$ cat src/rtl/alu_logic_stage_16bit_pkg.sv
// Shared opcode encodings and default widths for the ALU logic-operation stage.
package alu_logic_stage_16bit_pkg;

    localparam int unsigned WIDTH_DEF     = 16;
    localparam int unsigned CNT_WIDTH_DEF = 16;
    localparam int unsigned OP_WIDTH      = 2;

    localparam logic [OP_WIDTH-1:0] OP_NOT = 2'b00;
    localparam logic [OP_WIDTH-1:0] OP_AND = 2'b01;
    localparam logic [OP_WIDTH-1:0] OP_OR  = 2'b10;
    localparam logic [OP_WIDTH-1:0] OP_XOR = 2'b11;

endpackage

$ cat src/rtl/alu_logic_comb_16bit.sv
// Purely combinational logic unit: y = op(a, b) for NOT A / AND / OR / XOR.
module alu_logic_comb_16bit
    import alu_logic_stage_16bit_pkg::*;
#(
    parameter int unsigned WIDTH = WIDTH_DEF
) (
    input  logic [OP_WIDTH-1:0] op,
    input  logic [WIDTH-1:0]    a,
    input  logic [WIDTH-1:0]    b,
    output logic [WIDTH-1:0]    y
);

    logic [WIDTH-1:0] not_a;

    // Inverter path shared with the standalone 16-bit NOT gate behaviour.
    assign not_a = ~a;

    always_comb begin
        y = '0;
        case (op)
            OP_NOT:  y = not_a;
            OP_AND:  y = a & b;
            OP_OR:   y = a | b;
            OP_XOR:  y = a ^ b;
            default: y = '0;
        endcase
    end

endmodule

$ cat src/rtl/alu_logic_stage_16bit.sv
// Registered logic-operation stage: main + skid registers behind a valid/ready
// handshake, registered zero/negative flags and a completed-transfer counter.
module alu_logic_stage_16bit
    import alu_logic_stage_16bit_pkg::*;
#(
    parameter int unsigned WIDTH     = WIDTH_DEF,
    parameter int unsigned CNT_WIDTH = CNT_WIDTH_DEF
) (
    input  logic                 clk,
    input  logic                 rst,
    input  logic                 in_valid,
    output logic                 in_ready,
    input  logic [OP_WIDTH-1:0]  in_op,
    input  logic [WIDTH-1:0]     in_a,
    input  logic [WIDTH-1:0]     in_b,
    output logic                 out_valid,
    input  logic                 out_ready,
    output logic [WIDTH-1:0]     out_y,
    output logic                 out_zero,
    output logic                 out_neg,
    output logic [CNT_WIDTH-1:0] xfer_count
);

    logic [WIDTH-1:0]     new_y;
    logic                 new_zero;
    logic                 new_neg;

    logic                 main_valid_q, main_valid_d;
    logic [WIDTH-1:0]     main_y_q,     main_y_d;
    logic                 main_zero_q,  main_zero_d;
    logic                 main_neg_q,   main_neg_d;

    logic                 skid_valid_q, skid_valid_d;
    logic [WIDTH-1:0]     skid_y_q,     skid_y_d;
    logic                 skid_zero_q,  skid_zero_d;
    logic                 skid_neg_q,   skid_neg_d;

    logic                 ready_q,      ready_d;
    logic [CNT_WIDTH-1:0] cnt_q,        cnt_d;

    logic                 in_hs;
    logic                 out_hs;

    alu_logic_comb_16bit #(
        .WIDTH (WIDTH)
    ) u_comb (
        .op (in_op),
        .a  (in_a),
        .b  (in_b),
        .y  (new_y)
    );

    // Flags are frozen alongside the result at capture time.
    assign new_zero = (new_y == '0);
    assign new_neg  = new_y[WIDTH-1];

    assign in_hs  = in_valid && in_ready;
    assign out_hs = main_valid_q && out_ready;

    always_comb begin
        main_valid_d = main_valid_q;
        main_y_d     = main_y_q;
        main_zero_d  = main_zero_q;
        main_neg_d   = main_neg_q;
        skid_valid_d = skid_valid_q;
        skid_y_d     = skid_y_q;
        skid_zero_d  = skid_zero_q;
        skid_neg_d   = skid_neg_q;
        cnt_d        = cnt_q;

        if (out_hs) begin
            cnt_d = cnt_q + CNT_WIDTH'(1);
            if (skid_valid_q) begin
                // in_ready was low, so no new beat can arrive this cycle.
                main_y_d     = skid_y_q;
                main_zero_d  = skid_zero_q;
                main_neg_d   = skid_neg_q;
                skid_valid_d = 1'b0;
            end else if (in_hs) begin
                main_y_d     = new_y;
                main_zero_d  = new_zero;
                main_neg_d   = new_neg;
            end else begin
                main_valid_d = 1'b0;
            end
        end else if (in_hs) begin
            if (!main_valid_q) begin
                main_valid_d = 1'b1;
                main_y_d     = new_y;
                main_zero_d  = new_zero;
                main_neg_d   = new_neg;
            end else begin
                skid_valid_d = 1'b1;
                skid_y_d     = new_y;
                skid_zero_d  = new_zero;
                skid_neg_d   = new_neg;
            end
        end

        ready_d = !skid_valid_d;
    end

    always_ff @(posedge clk) begin
        if (rst) begin
            main_valid_q <= 1'b0;
            main_y_q     <= '0;
            main_zero_q  <= 1'b0;
            main_neg_q   <= 1'b0;
            skid_valid_q <= 1'b0;
            skid_y_q     <= '0;
            skid_zero_q  <= 1'b0;
            skid_neg_q   <= 1'b0;
            ready_q      <= 1'b1;
            cnt_q        <= '0;
        end else begin
            main_valid_q <= main_valid_d;
            main_y_q     <= main_y_d;
            main_zero_q  <= main_zero_d;
            main_neg_q   <= main_neg_d;
            skid_valid_q <= skid_valid_d;
            skid_y_q     <= skid_y_d;
            skid_zero_q  <= skid_zero_d;
            skid_neg_q   <= skid_neg_d;
            ready_q      <= ready_d;
            cnt_q        <= cnt_d;
        end
    end

    // Reset gating keeps in_ready low while rst is held, independent of out_ready.
    assign in_ready   = ready_q && !rst;
    assign out_valid  = main_valid_q;
    assign out_y      = main_y_q;
    assign out_zero   = main_zero_q;
    assign out_neg    = main_neg_q;
    assign xfer_count = cnt_q;

endmodule

$ cat config.mk
export PLATFORM = asap7
export DESIGN_NAME = alu_logic_stage_16bit
export DESIGN_NICKNAME = d
export VERILOG_FILES = /design/src/rtl/alu_logic_stage_16bit_pkg.sv /design/src/rtl/alu_logic_comb_16bit.sv /design/src/rtl/alu_logic_stage_16bit.sv
export SDC_FILE = /design/constraint.sdc
export NUM_CORES = 1
export LEC_CHECK = 0
export ABC_AREA = 1
export BUFFER_PORTS_ARGS = -buffer_cell BUFx2_ASAP7_75t_R
export CAP_MARGIN = 20
export CORE_UTILIZATION = 60
export CORNER = BC
export CTS_CLUSTER_DIAMETER = 10
export DETAILED_ROUTE_END_ITERATION = 6
export PLACE_DENSITY = 0.86
export SLEW_MARGIN = 25
export SYNTH_ARGS = -nofsm -noshare
export SYNTH_HDL_FRONTEND = slang
export SYNTH_HIERARCHICAL = 1
export SYNTH_MINIMUM_KEEP_SIZE = 0
export SYNTH_SLANG_ARGS = --single-unit
$ cat constraint.sdc
# times in ps, capacitances in fF
create_clock -name clk -period 240 [get_ports clk]
set_input_delay 0 -clock clk [delete_from_list [all_inputs] [get_ports clk]]
set_output_delay 0 -clock clk [all_outputs]
set_load 2 [all_outputs]
==> results of run 1 <==
-- metal layers --
| layer | part of all wire (%) | up-vias | GRT usage, % | wire (um) |
|---|---|---|---|---|
| M1 | - | 1634 | - | - |
| M2 | 40 | 1992 | 19.30 | 363 |
| M3 | 49 | 164 | 17.62 | 442 |
| M4 | 7.5 | 36 | 2.348 | 68 |
| M5 | 3.4 | 0 | 2.340 | 31 |
| M6 | 0 | 0 | 0 | 0 |
| M7 | 0 | - | 0 | 0 |
-- worst paths after layout --
path                         to  slack, ps  cells after the start
setup / recovery       out_y[5]         42                      5
hold / removal     skid_y_q[11]          1                      4
setup reg to reg       out_y[5]         42                      5
hold reg to reg   xfer_count[7]         45                      1
-- placed cells by master (no fill, tap or decap), drive strengths merged --
cell type,instances
OR4,4
AOI21,38
OA21,19
AND2,29
NOR2,64
AND3,5
AO21,9
OAI21,25
NAND3,17
NAND2,65
BUF,101
OA211,18
INV,75
DFFHQN,53
AOI211,16
AND4,2
-- state kept, by name (all words and copies together) (netlist names) --
register / flops
out_valid: 1
out_y: 16
out_zero: 1
ready_q: 1
skid_neg_q: 1
skid_valid_q: 1
skid_y_q: 15
skid_zero_q: 1
xfer_count: 16
-- critical path, delay by kind of cell, from the launching register on --
family | cells | cell delay [ps]
flops | 1 | 53
buf+inv | 1 | 33
compound gates | 2 | 60
simple gates | 2 | 35
-- area by class of cell --
| cell class | count | area [um^2] |
|---|---|---|
| Timing Repair Buffer | 93 | 7.203 |
| Tap cell | 70 | 2.041 |
| Fill cell | 458 | 28.14 |
| Inverter | 75 | 3.412 |
| Sequential cell | 53 | 15.45 |
| Clock buffer | 8 | 0.5832 |
| Multi-Input combinational cell | 311 | 32.98 |
-- power by group --
group	internal (uW)	leakage [uW]	switching, uW
Combinational	83.6	0.0265	119
Clock	44.3	0.000348	100
Sequential	350	0.00864	6.15
-- kinds of logic after synthesis --
| logic type | share of synthesized area (%) |
|---|---|
| and+or+nand+nor | 32.93 |
| buffers and inverters | 11.41 |
| AOI/OAI and AO/OA | 27.39 |
| DFF | 28.27 |
-- stage by stage --
step | total power (uW) | setup slack, ps | cells | utilization, % | hold WS [ps]
3_5_place_dp | 568.0 | 50.91 | 591 | 67.13 | 27.49
5_1_grt | 722.0 | 37.63 | 610 | 68.67 | 0.2112
2_1_floorplan | 525.3 | 71.68 | 464 | - | 9.692
4_1_cts | 702.8 | 45.39 | 608 | 68.51 | 0.1188
3_3_place_gp | 564.0 | 54.89 | 591 | 67.13 | 27.14
6_report | 702.6 | 42.47 | 610 | 68.67 | 1.104
-- repair_timing --
item,in CTS,in global routing
hold endpoints to repair,21,2
resized for setup,0,0
setup endpoints to repair,0,0
hold buffers,9,2
==> summary.md, run 1 <==
| Metric | Value |
|---|---|
| Die width | `between 10 and 15 um` |
| Crit share post-route | `between 80% and 90%` |
| Setup tns final | `0 ps` |
| Status | `finished clean` |
| Crit path max fanout | `13` |
| Hpwl dp | `between 700 and 800 um` |
| Max frequency | `5062 MHz` |
| Clock Pin Slew Worst Setup and Hold Paths | `between 30 and 40 ps` |
| Count of final max-slew check failures | `0` |
| Syn Inst Count | `approximately 460` |
| Worst setup path category | `reg2reg` |
| Root Driver | `BUFx2` |
| Actual slew at the worst max-slew pin | `a little over 90 ps` |
| CP Data Required Time | `around 270 ps` |
| Critical R2R Launch | `out_valid` |
| Iter 0 DRT Violations | `58` |
| Final hold violation count | `0` |
| Count leader, synth | `INVx1` |
| Post-synthesis cell type count | `25` |
| Via density per instance | `around 6.3` |
| Worst-path cell chain | `NOR2x1, OAI21x1, BUFx3, NOR2x1, AOI211x1` |
| Clk sink count | `53` |
| Top cells by area, synth | `DFFHQNx1 28%, NAND2x1 9.9%, NOR2x1 9.8%` |
| First-pass GRT wire length | `around 1600 um` |
| Post-Route WL | `between 900 and 1000 um` |
| Die area | `133.3 um^2` |
| Final #Nets | `just under 600` |
| Share of layout cells above drive strength 1 | `about a third` |
| Leak | `approximately 0.035 uW` |
| CP Launch Type | `register` |
| Die height | `between 10 and 15 um` |
| Post-synth top area cell | `DFFHQNx1` |
| Clk Latency, worst-skew pair | `42 ps` |
| Synth cell count leaders | `72 x INVx1, 62 x NAND2x1, 61 x NOR2x1` |
| Critical Path Source | `out_valid` |
| Initial core utilization | `60.88%` |
| DP Area | `approximately 60 um^2` |
| Tightest Hold Check Type | `in2reg` |
| Antenna fix cells | `0` |
| Crit path time final | `roughly 200 ps` |
| RSZ-0062 raised after global routing | `no` |
| Final GP Congestion | `between 0.5 and 0.6` |
| TritonCTS buffer count | `5` |
| Fin area | `61.67 um^2` |
| Final ANT Viol Nets | `0` |
| Post-Synthesis Net Count | `between 500 and 600` |
| PwrDens | `approximately 11,000 nW/um^2` |
| Synth Warn # | `33` |
| Yosys top cell area share | `28.27%` |
| Max Cap Violations | `0` |
| # H-tree levels | `2` |
| Relative slew slack | `71.23%` |
| CTS max path bufs | `2` |
| Largest net degree at the start of global routing | `35` |
| Most frequent CP cell | `NOR2x1` |
| Setup Viol. Count Final | `0` |
| Clock Skew | `between 3 and 4 ps` |
| CP max stage cell | `DFFHQNx1` |
| Flops & latches, synth | `53` |
| CTS tree | `built` |
| Initial DRT Pass Iterations | `2` |
| Area growth syn-to-layout | `12.80%` |
| Total core area | `89.81 um^2` |
| FP Rows | `35` |
| Worst setup EP type | `register` |
| WP data arrival | `roughly 230 ps` |
| # DRC | `0` |
| Vias in the first global route | `about 3,800` |
| Primary FF master, synth | `DFFHQNx1` |
| Syn avg cell area | `0.1178 um^2` |
| DR WL/cell | `1.484 um` |
| Cell Area, Synth | `~55 um^2` |
| Port bufs | `73` |
| Post-synthesis sequential area ratio | `between 20% and 30%` |
| Max stage delay on crit path | `about 53 ps` |
| Worst VDD drop | `roughly 0.0044 V` |
| Number of post-CTS setup repair buffers | `0` |
| FFs w/ async S/R, synth | `0%` |
| DR vias | `around 3,800` |
| Boundary Pins | `74` |
| GRT Total Usage | `8.571%` |
| Grt ovf | `0` |
| Hold wc startpoint | `in_a[11]` |
Power figures use the tool's default switching activity.
==> run 2, diff against run 1 <==
- CORE_UTILIZATION: 60 -> 57
- PLACE_DENSITY: 0.86 -> 0.82
- clock period: 240 -> 200 ps (I/O delays scaled with it)
==> run 2 against run 1 <==
  * Global-route usage decreased by 0.096 points
  * Die area increased by 4.3%
  * Register-to-register slack got worse by 26 ps
  * Total power increased by 29%
  * Clock skew increased by 1.1 ps
  * Worst setup slack got worse by 26 ps
  * Critical path type unchanged
  * Largest power group unchanged
  * Highest routed layer unchanged
==> summary.md, run 2 (synthesis gave the netlist of run 1 again) <==
| Metric | Value |
|---|---|
| PwrDens | `roughly 14,000 nW/um^2` |
| Worst setup EP type | `register` |
| Relative slew slack | `76.88%` |
| Total core area | `between 90 and 100 um^2` |
| Hold wc startpoint | `in_a[12]` |
| Clk Latency, worst-skew pair | `43 ps` |
| RSZ-0062 raised after global routing | `no` |
| Initial DRT Pass Iterations | `3` |
| CTS tree | `built` |
| Port bufs | `73` |
| Vias in the first global route | `roughly 3,800` |
| Final hold violation count | `0` |
| Critical R2R Launch | `out_valid` |
| Root Driver | `BUFx2` |
| Most frequent cells in the layout | `98 x BUFx2, 72 x INVx1, 62 x NAND2x1` |
| Area growth syn-to-layout | `14.77%` |
| Critical path's top delay family | `flip-flops` |
| Initial core utilization | `between 50% and 60%` |
| Count of final max-slew check failures | `0` |
| Setup tns final | `0 ps` |
| Iter 0 DRT Violations | `63` |
| Largest net degree at the start of global routing | `35` |
| TritonCTS buffer count | `5` |
| Leak | `roughly 0.037 uW` |
| Worst-path cell chain | `NOR2x1, OAI21x1, BUFx6f, NOR2x1, AOI211x1` |
| Max Cap Violations | `0` |
| Commonest non-fill, non-tap cell in the layout | `BUFx2` |
| Via density per instance | `between 6 and 7` |
| Most frequent CP cell | `NOR2x1` |
| Boundary Pins | `between 70 and 80` |
| Die area | `approximately 140 um^2` |
| Total power | `a little over 900 uW` |
| Number of post-CTS setup repair buffers | `0` |
| Share of layout cells above drive strength 1 | `between 30% and 40%` |
| FP Rows | `35` |
| Clk sink count | `53` |
| Worst setup path category | `reg2reg` |
| First-pass GRT wire length | `around 1600 um` |
| WP data arrival | `213 ps` |
| Antenna fix cells | `0` |
| Max frequency | `between 5000 and 6000 MHz` |
| Worst VDD drop | `0.004827 V` |
| Crit path time final | `~180 ps` |
| Crit share post-route | `roughly nine tenths` |
| # H-tree levels | `2` |
| Hpwl dp | `about 710 um` |
| Grt ovf | `0` |
| Post-CTS sizing | `0` |
| Crit path max fanout | `21` |
| Buf/Inv on CP | `1` |
| Max stage delay on crit path | `53 ps` |
| Tightest Hold Check Type | `in2reg` |
| CP Launch Type | `register` |
| Clock Skew | `about 4.8 ps` |
| Final ANT Viol Nets | `0` |
| Clock Pin Slew Worst Setup and Hold Paths | `about 35 ps` |
| Die height | `around 12 um` |
| # DRC | `0` |
| Post-Route WL | `around 900 um` |
| Setup WS pre-CTS | `24.43 ps` |
| CP Data Required Time | `about 230 ps` |
| Worst reg-to-reg path cell count | `5` |
| Final #Nets | `587` |
| Die width | `about 12 um` |
| DP Cell Count | `a little under 600` |
| Hold depth | `4` |
| Final setup margin | `around 16 ps` |
| Worst reg2reg setup slack | `between 15 and 20 ps` |
| Hold Buf Count CTS | `19` |
| Fin cells | `620` |
| Setup Viol. Count Final | `0` |
| Final GP Congestion | `0.5191` |
| DR vias | `approximately 3,800` |
| Status | `finished clean` |
| Actual slew at the worst max-slew pin | `approximately 74 ps` |
| DR WL/cell | `1.469 um` |
| CP max stage cell | `DFFHQNx1` |
| R2R Path End | `out_y[9]` |
| GRT Total Usage | `8.475%` |
| WHS Endpoint | `skid_y_q[12]` |
| Hold Worst Slack | `around 1.5 ps` |
| CTS max path bufs | `2` |
[run 2: cell count changes in the layout (fill, tap and decap cells not counted), sizes merged]
cell,change
BUF,+10
[run 2: where the power goes]
| part | internal (uW) | switching (uW) |
|---|---|---|
| clock | 109 | 124 |
| combinational | 103 | 143 |
| sequential | 420 | 7.36 |
| total | 631 | 274 |
[run 2: per-layer routing]
layer	GRT usage (%)	vias to the layer above	routed length (um)
M7	0	-	0
M6	0	0	0
M5	2.316	0	32
M4	2.936	36	91
M3	16.93	164	427
M2	19.12	1953	359
M1	-	1654	-
[run 2: tightest hold or removal path, delay by kind of cell]
kind / cells / cell delay (ps)
AOI/OAI and AO/OA: 3 / 41
buffers and inverters: 1 / 15
[run 2: how the worst max path moves through the flow]
| stage | from | to | cells after the start | slack [ps] |
|---|---|---|---|---|
| detailed placement | out_valid | xfer_count[10] | 7 | 24 |
| finish | out_valid | out_y[9] | 5 | 16 |
| CTS | out_valid | out_y[11] | 5 | 20 |
| global placement | out_valid | xfer_count[11] | 7 | 29 |
| global route | out_valid | out_y[9] | 5 | 9 |
| floorplan | out_valid | out_y[1] | 6 | 32 |
[run 2: layout make-up]
cell class | count | area [um^2]
inverters | 75 | 3.412
clock buffers | 8 | 0.9040
flip-flops and latches | 53 | 15.45
repair buffers | 103 | 7.961
fillers | 500 | 29.10
multi-input cells | 311 | 32.98
well taps | 70 | 2.041
[run 2: metrics by stage]
| step | utilization, % | instance area [um^2] |
|---|---|---|
| after floorplan | - | 54.68 |
| after global placement | 65.83 | 60.46 |
| after detailed placement | 65.83 | 60.46 |
| after CTS | 68.32 | 62.75 |
| after global routing | 68.32 | 62.75 |
| final | 68.32 | 62.75 |
==> run 3, diff against run 2 <==
- ABC_AREA: 1 -> default
- CORE_UTILIZATION: 57 -> 56
- RECOVER_POWER: default -> 50
==> run 3 against run 2 <==
  * Sequential share of layout area rose by 2.4 points
  * Die area decreased by 7.3%
  * Synthesized cell count fell by 13%
  * Wire length grew 6.0%
  * Non-clock buffer count stayed put
  * Via count up 3.6%
  * Fmax is 0.64% lower
  * Clock power rose by 8%
  * Cell count is 11% lower
  * Critical endpoint is now xfer_count[14]
  * Largest power group unchanged
==> summary.md, run 3 <==
| Metric | Value |
|---|---|
| Worst setup EP type | `register` |
| Leak | `around 0.033 uW` |
| M3 GRT Util | `a little under a fifth` |
| NetSw | `247.1 uW` |
| Max stage delay on crit path | `51 ps` |
| Worst-path cell chain | `INVx1, AND4x1, AND4x1, OA211x2` |
| Clk sink count | `between 50 and 60` |
| Tightest Hold Check Type | `in2reg` |
| Die width | `between 10 and 15 um` |
| DP Cell Count | `~540` |
| Clock share of power | `about 29%` |
| RSZ-0062 raised after global routing | `no` |
| Actual slew at the worst max-slew pin | `around 87 ps` |
| DR vias | `about 4,000` |
| Die area | `between 100 and 150 um^2` |
| CTS max path bufs | `2` |
| Internal Power | `627.8 uW` |
| Iter 0 DRT Violations | `roughly 130` |
| Post-Synthesis Net Count | `between 400 and 500` |
| Area growth syn-to-layout | `16.48%` |
| Relative slew slack | `approximately 73%` |
| Fin cells | `between 500 and 600` |
| # H-tree levels | `2` |
| Root Driver | `BUFx2` |
| Vias in the first global route | `~3,700` |
| Final GP Congestion | `0.5263` |
| Critical path's top delay family | `simple AND/OR/NAND/NOR gates` |
| Status | `finished clean` |
| Final hold violation count | `0` |
| Max Cap Violations | `0` |
| CP Data Required Time | `~240 ps` |
| PwrDens | `15,330 nW/um^2` |
| Worst VDD drop | `0.004547 V` |
| Hpwl dp | `about 720 um` |
| Fin util | `around two thirds` |
| Flops & latches, synth | `53` |
| Setup tns final | `0 ps` |
| Worst setup path category | `reg2reg` |
| Crit path time final | `around 190 ps` |
| Share of layout cells above drive strength 1 | `about 35%` |
| Count leader, synth | `INVx1` |
| Area of the multi-input gates | `approximately 28 um^2` |
| Most frequent cells in the layout | `93 x BUFx2, 58 x INVx1, 53 x DFFHQNx1` |
| Crit share post-route | `between 90 and 100%` |
| TritonCTS buffer count | `5` |
| WP data arrival | `around 220 ps` |
| Sw frac | `28.24%` |
| Total core area | `around 85 um^2` |
| DR WL/cell | `between 1.5 and 2 um` |
| Die height | `11.35 um` |
| Clock Pin Slew Worst Setup and Hold Paths | `around 37 ps` |
| Grt ovf | `0` |
| M2 track demand over resource | `between 20% and 30%` |
| Commonest non-fill, non-tap cell in the layout | `BUFx2` |
| FFs w/ async S/R, synth | `0%` |
| Cell Area, Synth | `49.00 um^2` |
| Post-synth top area cell | `DFFHQNx1` |
| Yosys top cell area share | `between 30% and 40%` |
| Syn avg cell area | `approximately 0.12 um^2` |
| Top cells by area, synth | `DFFHQNx1 32%, OA211x2 8.1%, AO21x1 7.1%` |
| CP max stage cell | `AND4x1` |
| Register area | `between 15 and 20 um^2` |
| CP Launch Type | `register` |
| Most frequent CP cell | `AND4x1` |
| Via density per instance | `7.132` |
| Setup Viol. Count Final | `0` |
| Clk Latency, worst-skew pair | `between 40 and 50 ps` |
| Crit path max fanout | `10` |
| Clock Skew | `about 4.3 ps` |
| Post-synthesis cell type count | `35` |
| First-pass GRT wire length | `~1600 um` |
| FP Rows | `34` |
| Hold Worst Slack | `1.257 ps` |
| # DRC | `0` |
| Antenna fix cells | `0` |
| Boundary Pins | `74` |
| Post-synthesis sequential area ratio | `31.54%` |
| Grt M4 use | `2.779%` |
| Seq pwr share | `between 40% and 50%` |
| Max frequency | `between 5000 and 6000 MHz` |
| Synth Warn # | `33` |
| CTS tree | `built` |
| Final #Nets | `roughly 520` |
| Fill cells | `around 460` |
| Initial DRT Pass Iterations | `4` |
| Buf/Inv on CP | `1` |
| Primary FF master, synth | `DFFHQNx1` |
| Syn Inst Count | `slightly above 400` |
| Final ANT Viol Nets | `0` |
| Combinational power share | `between 20% and 30%` |
| GRT Total Usage | `roughly 9.2%` |
| Most utilized layer in the global route result | `M2` |
| Synth cell count leaders | `58 x INVx1, 53 x DFFHQNx1, 40 x AO21x1` |
| Count of final max-slew check failures | `0` |
| Largest net degree at the start of global routing | `42` |
| Number of post-CTS setup repair buffers | `0` |
| Port bufs | `73` |
| Post-Route WL | `roughly 970 um` |
| Initial core utilization | `a little under three fifths` |
[run 3: tightest hold or removal path, delay by kind of cell]
| kind | cells | cell delay [ps] |
|---|---|---|
| compound gates | 2 | 39 |
| buf+inv | 1 | 12 |
| simple gates | 1 | 7 |
[run 3: routing by layer]
metal / wire [um] / part of all wire (%) / up-vias
M6: 0 / 0 / 0
M5: 26 / 2.7 / 0
M7: 0 / 0 / -
M3: 462 / 48 / 250
M4: 108 / 11 / 36
M1: - / - / 1596
M2: 368 / 38 / 2062
[run 3: final cells by class]
type	instances	area share, %
clock buffers	7	1.609
clock inverters	1	0.1277
inverters	60	4.700
multi-input cells	261	49.27
flip-flops and latches	53	27.08
well taps	68	3.474
repair buffers	103	13.74
[run 3: cells by family after synthesis]
| logic type | synth area share [%] |
|---|---|
| buffers and inverters | 11.07 |
| flip-flops | 31.54 |
| AND/OR/NAND/NOR | 27.13 |
| AO/OA/AOI/OAI | 29.93 |
| XOR/XNOR | 0.3273 |
[run 3: through the flow]
stage | power, uW | setup WS, ps | cell area (um^2)
final | 874.9 | 14.94 | 57.08
after global routing | 893.8 | 9.130 | 57.08
after CTS | 873.3 | 15.77 | 57.20
after detailed placement | 635.5 | 3.978 | 55.70
after global placement | 633.5 | 6.368 | 55.70
after floorplan | 577.0 | 5.889 | 49.00
[run 3: final timing paths]
| kind | startpoint | to | slack, ps | cells past startpoint |
|---|---|---|---|---|
| hold / removal | in_b[4] | skid_y_q[4] | 1 | 4 |
| hold reg to reg | xfer_count[12] | xfer_count[12] | 45 | 1 |
| setup / recovery | out_valid | xfer_count[14] | 15 | 4 |
| setup reg to reg | out_valid | xfer_count[14] | 15 | 4 |
[run 3: what timing repair did]
action,CTS,global route
endpoints found under the hold margin,13,0
resized for setup,0,0
hold buffers,7,0
[run 3: power by group through the flow]
stage	Sequential, uW	Combinational [uW]	Clock (uW)
after floorplan	440	137	0
after global placement	441	193	0
after detailed placement	441	195	0
after CTS	426	198	249
after global routing	427	207	260
final	426	199	251
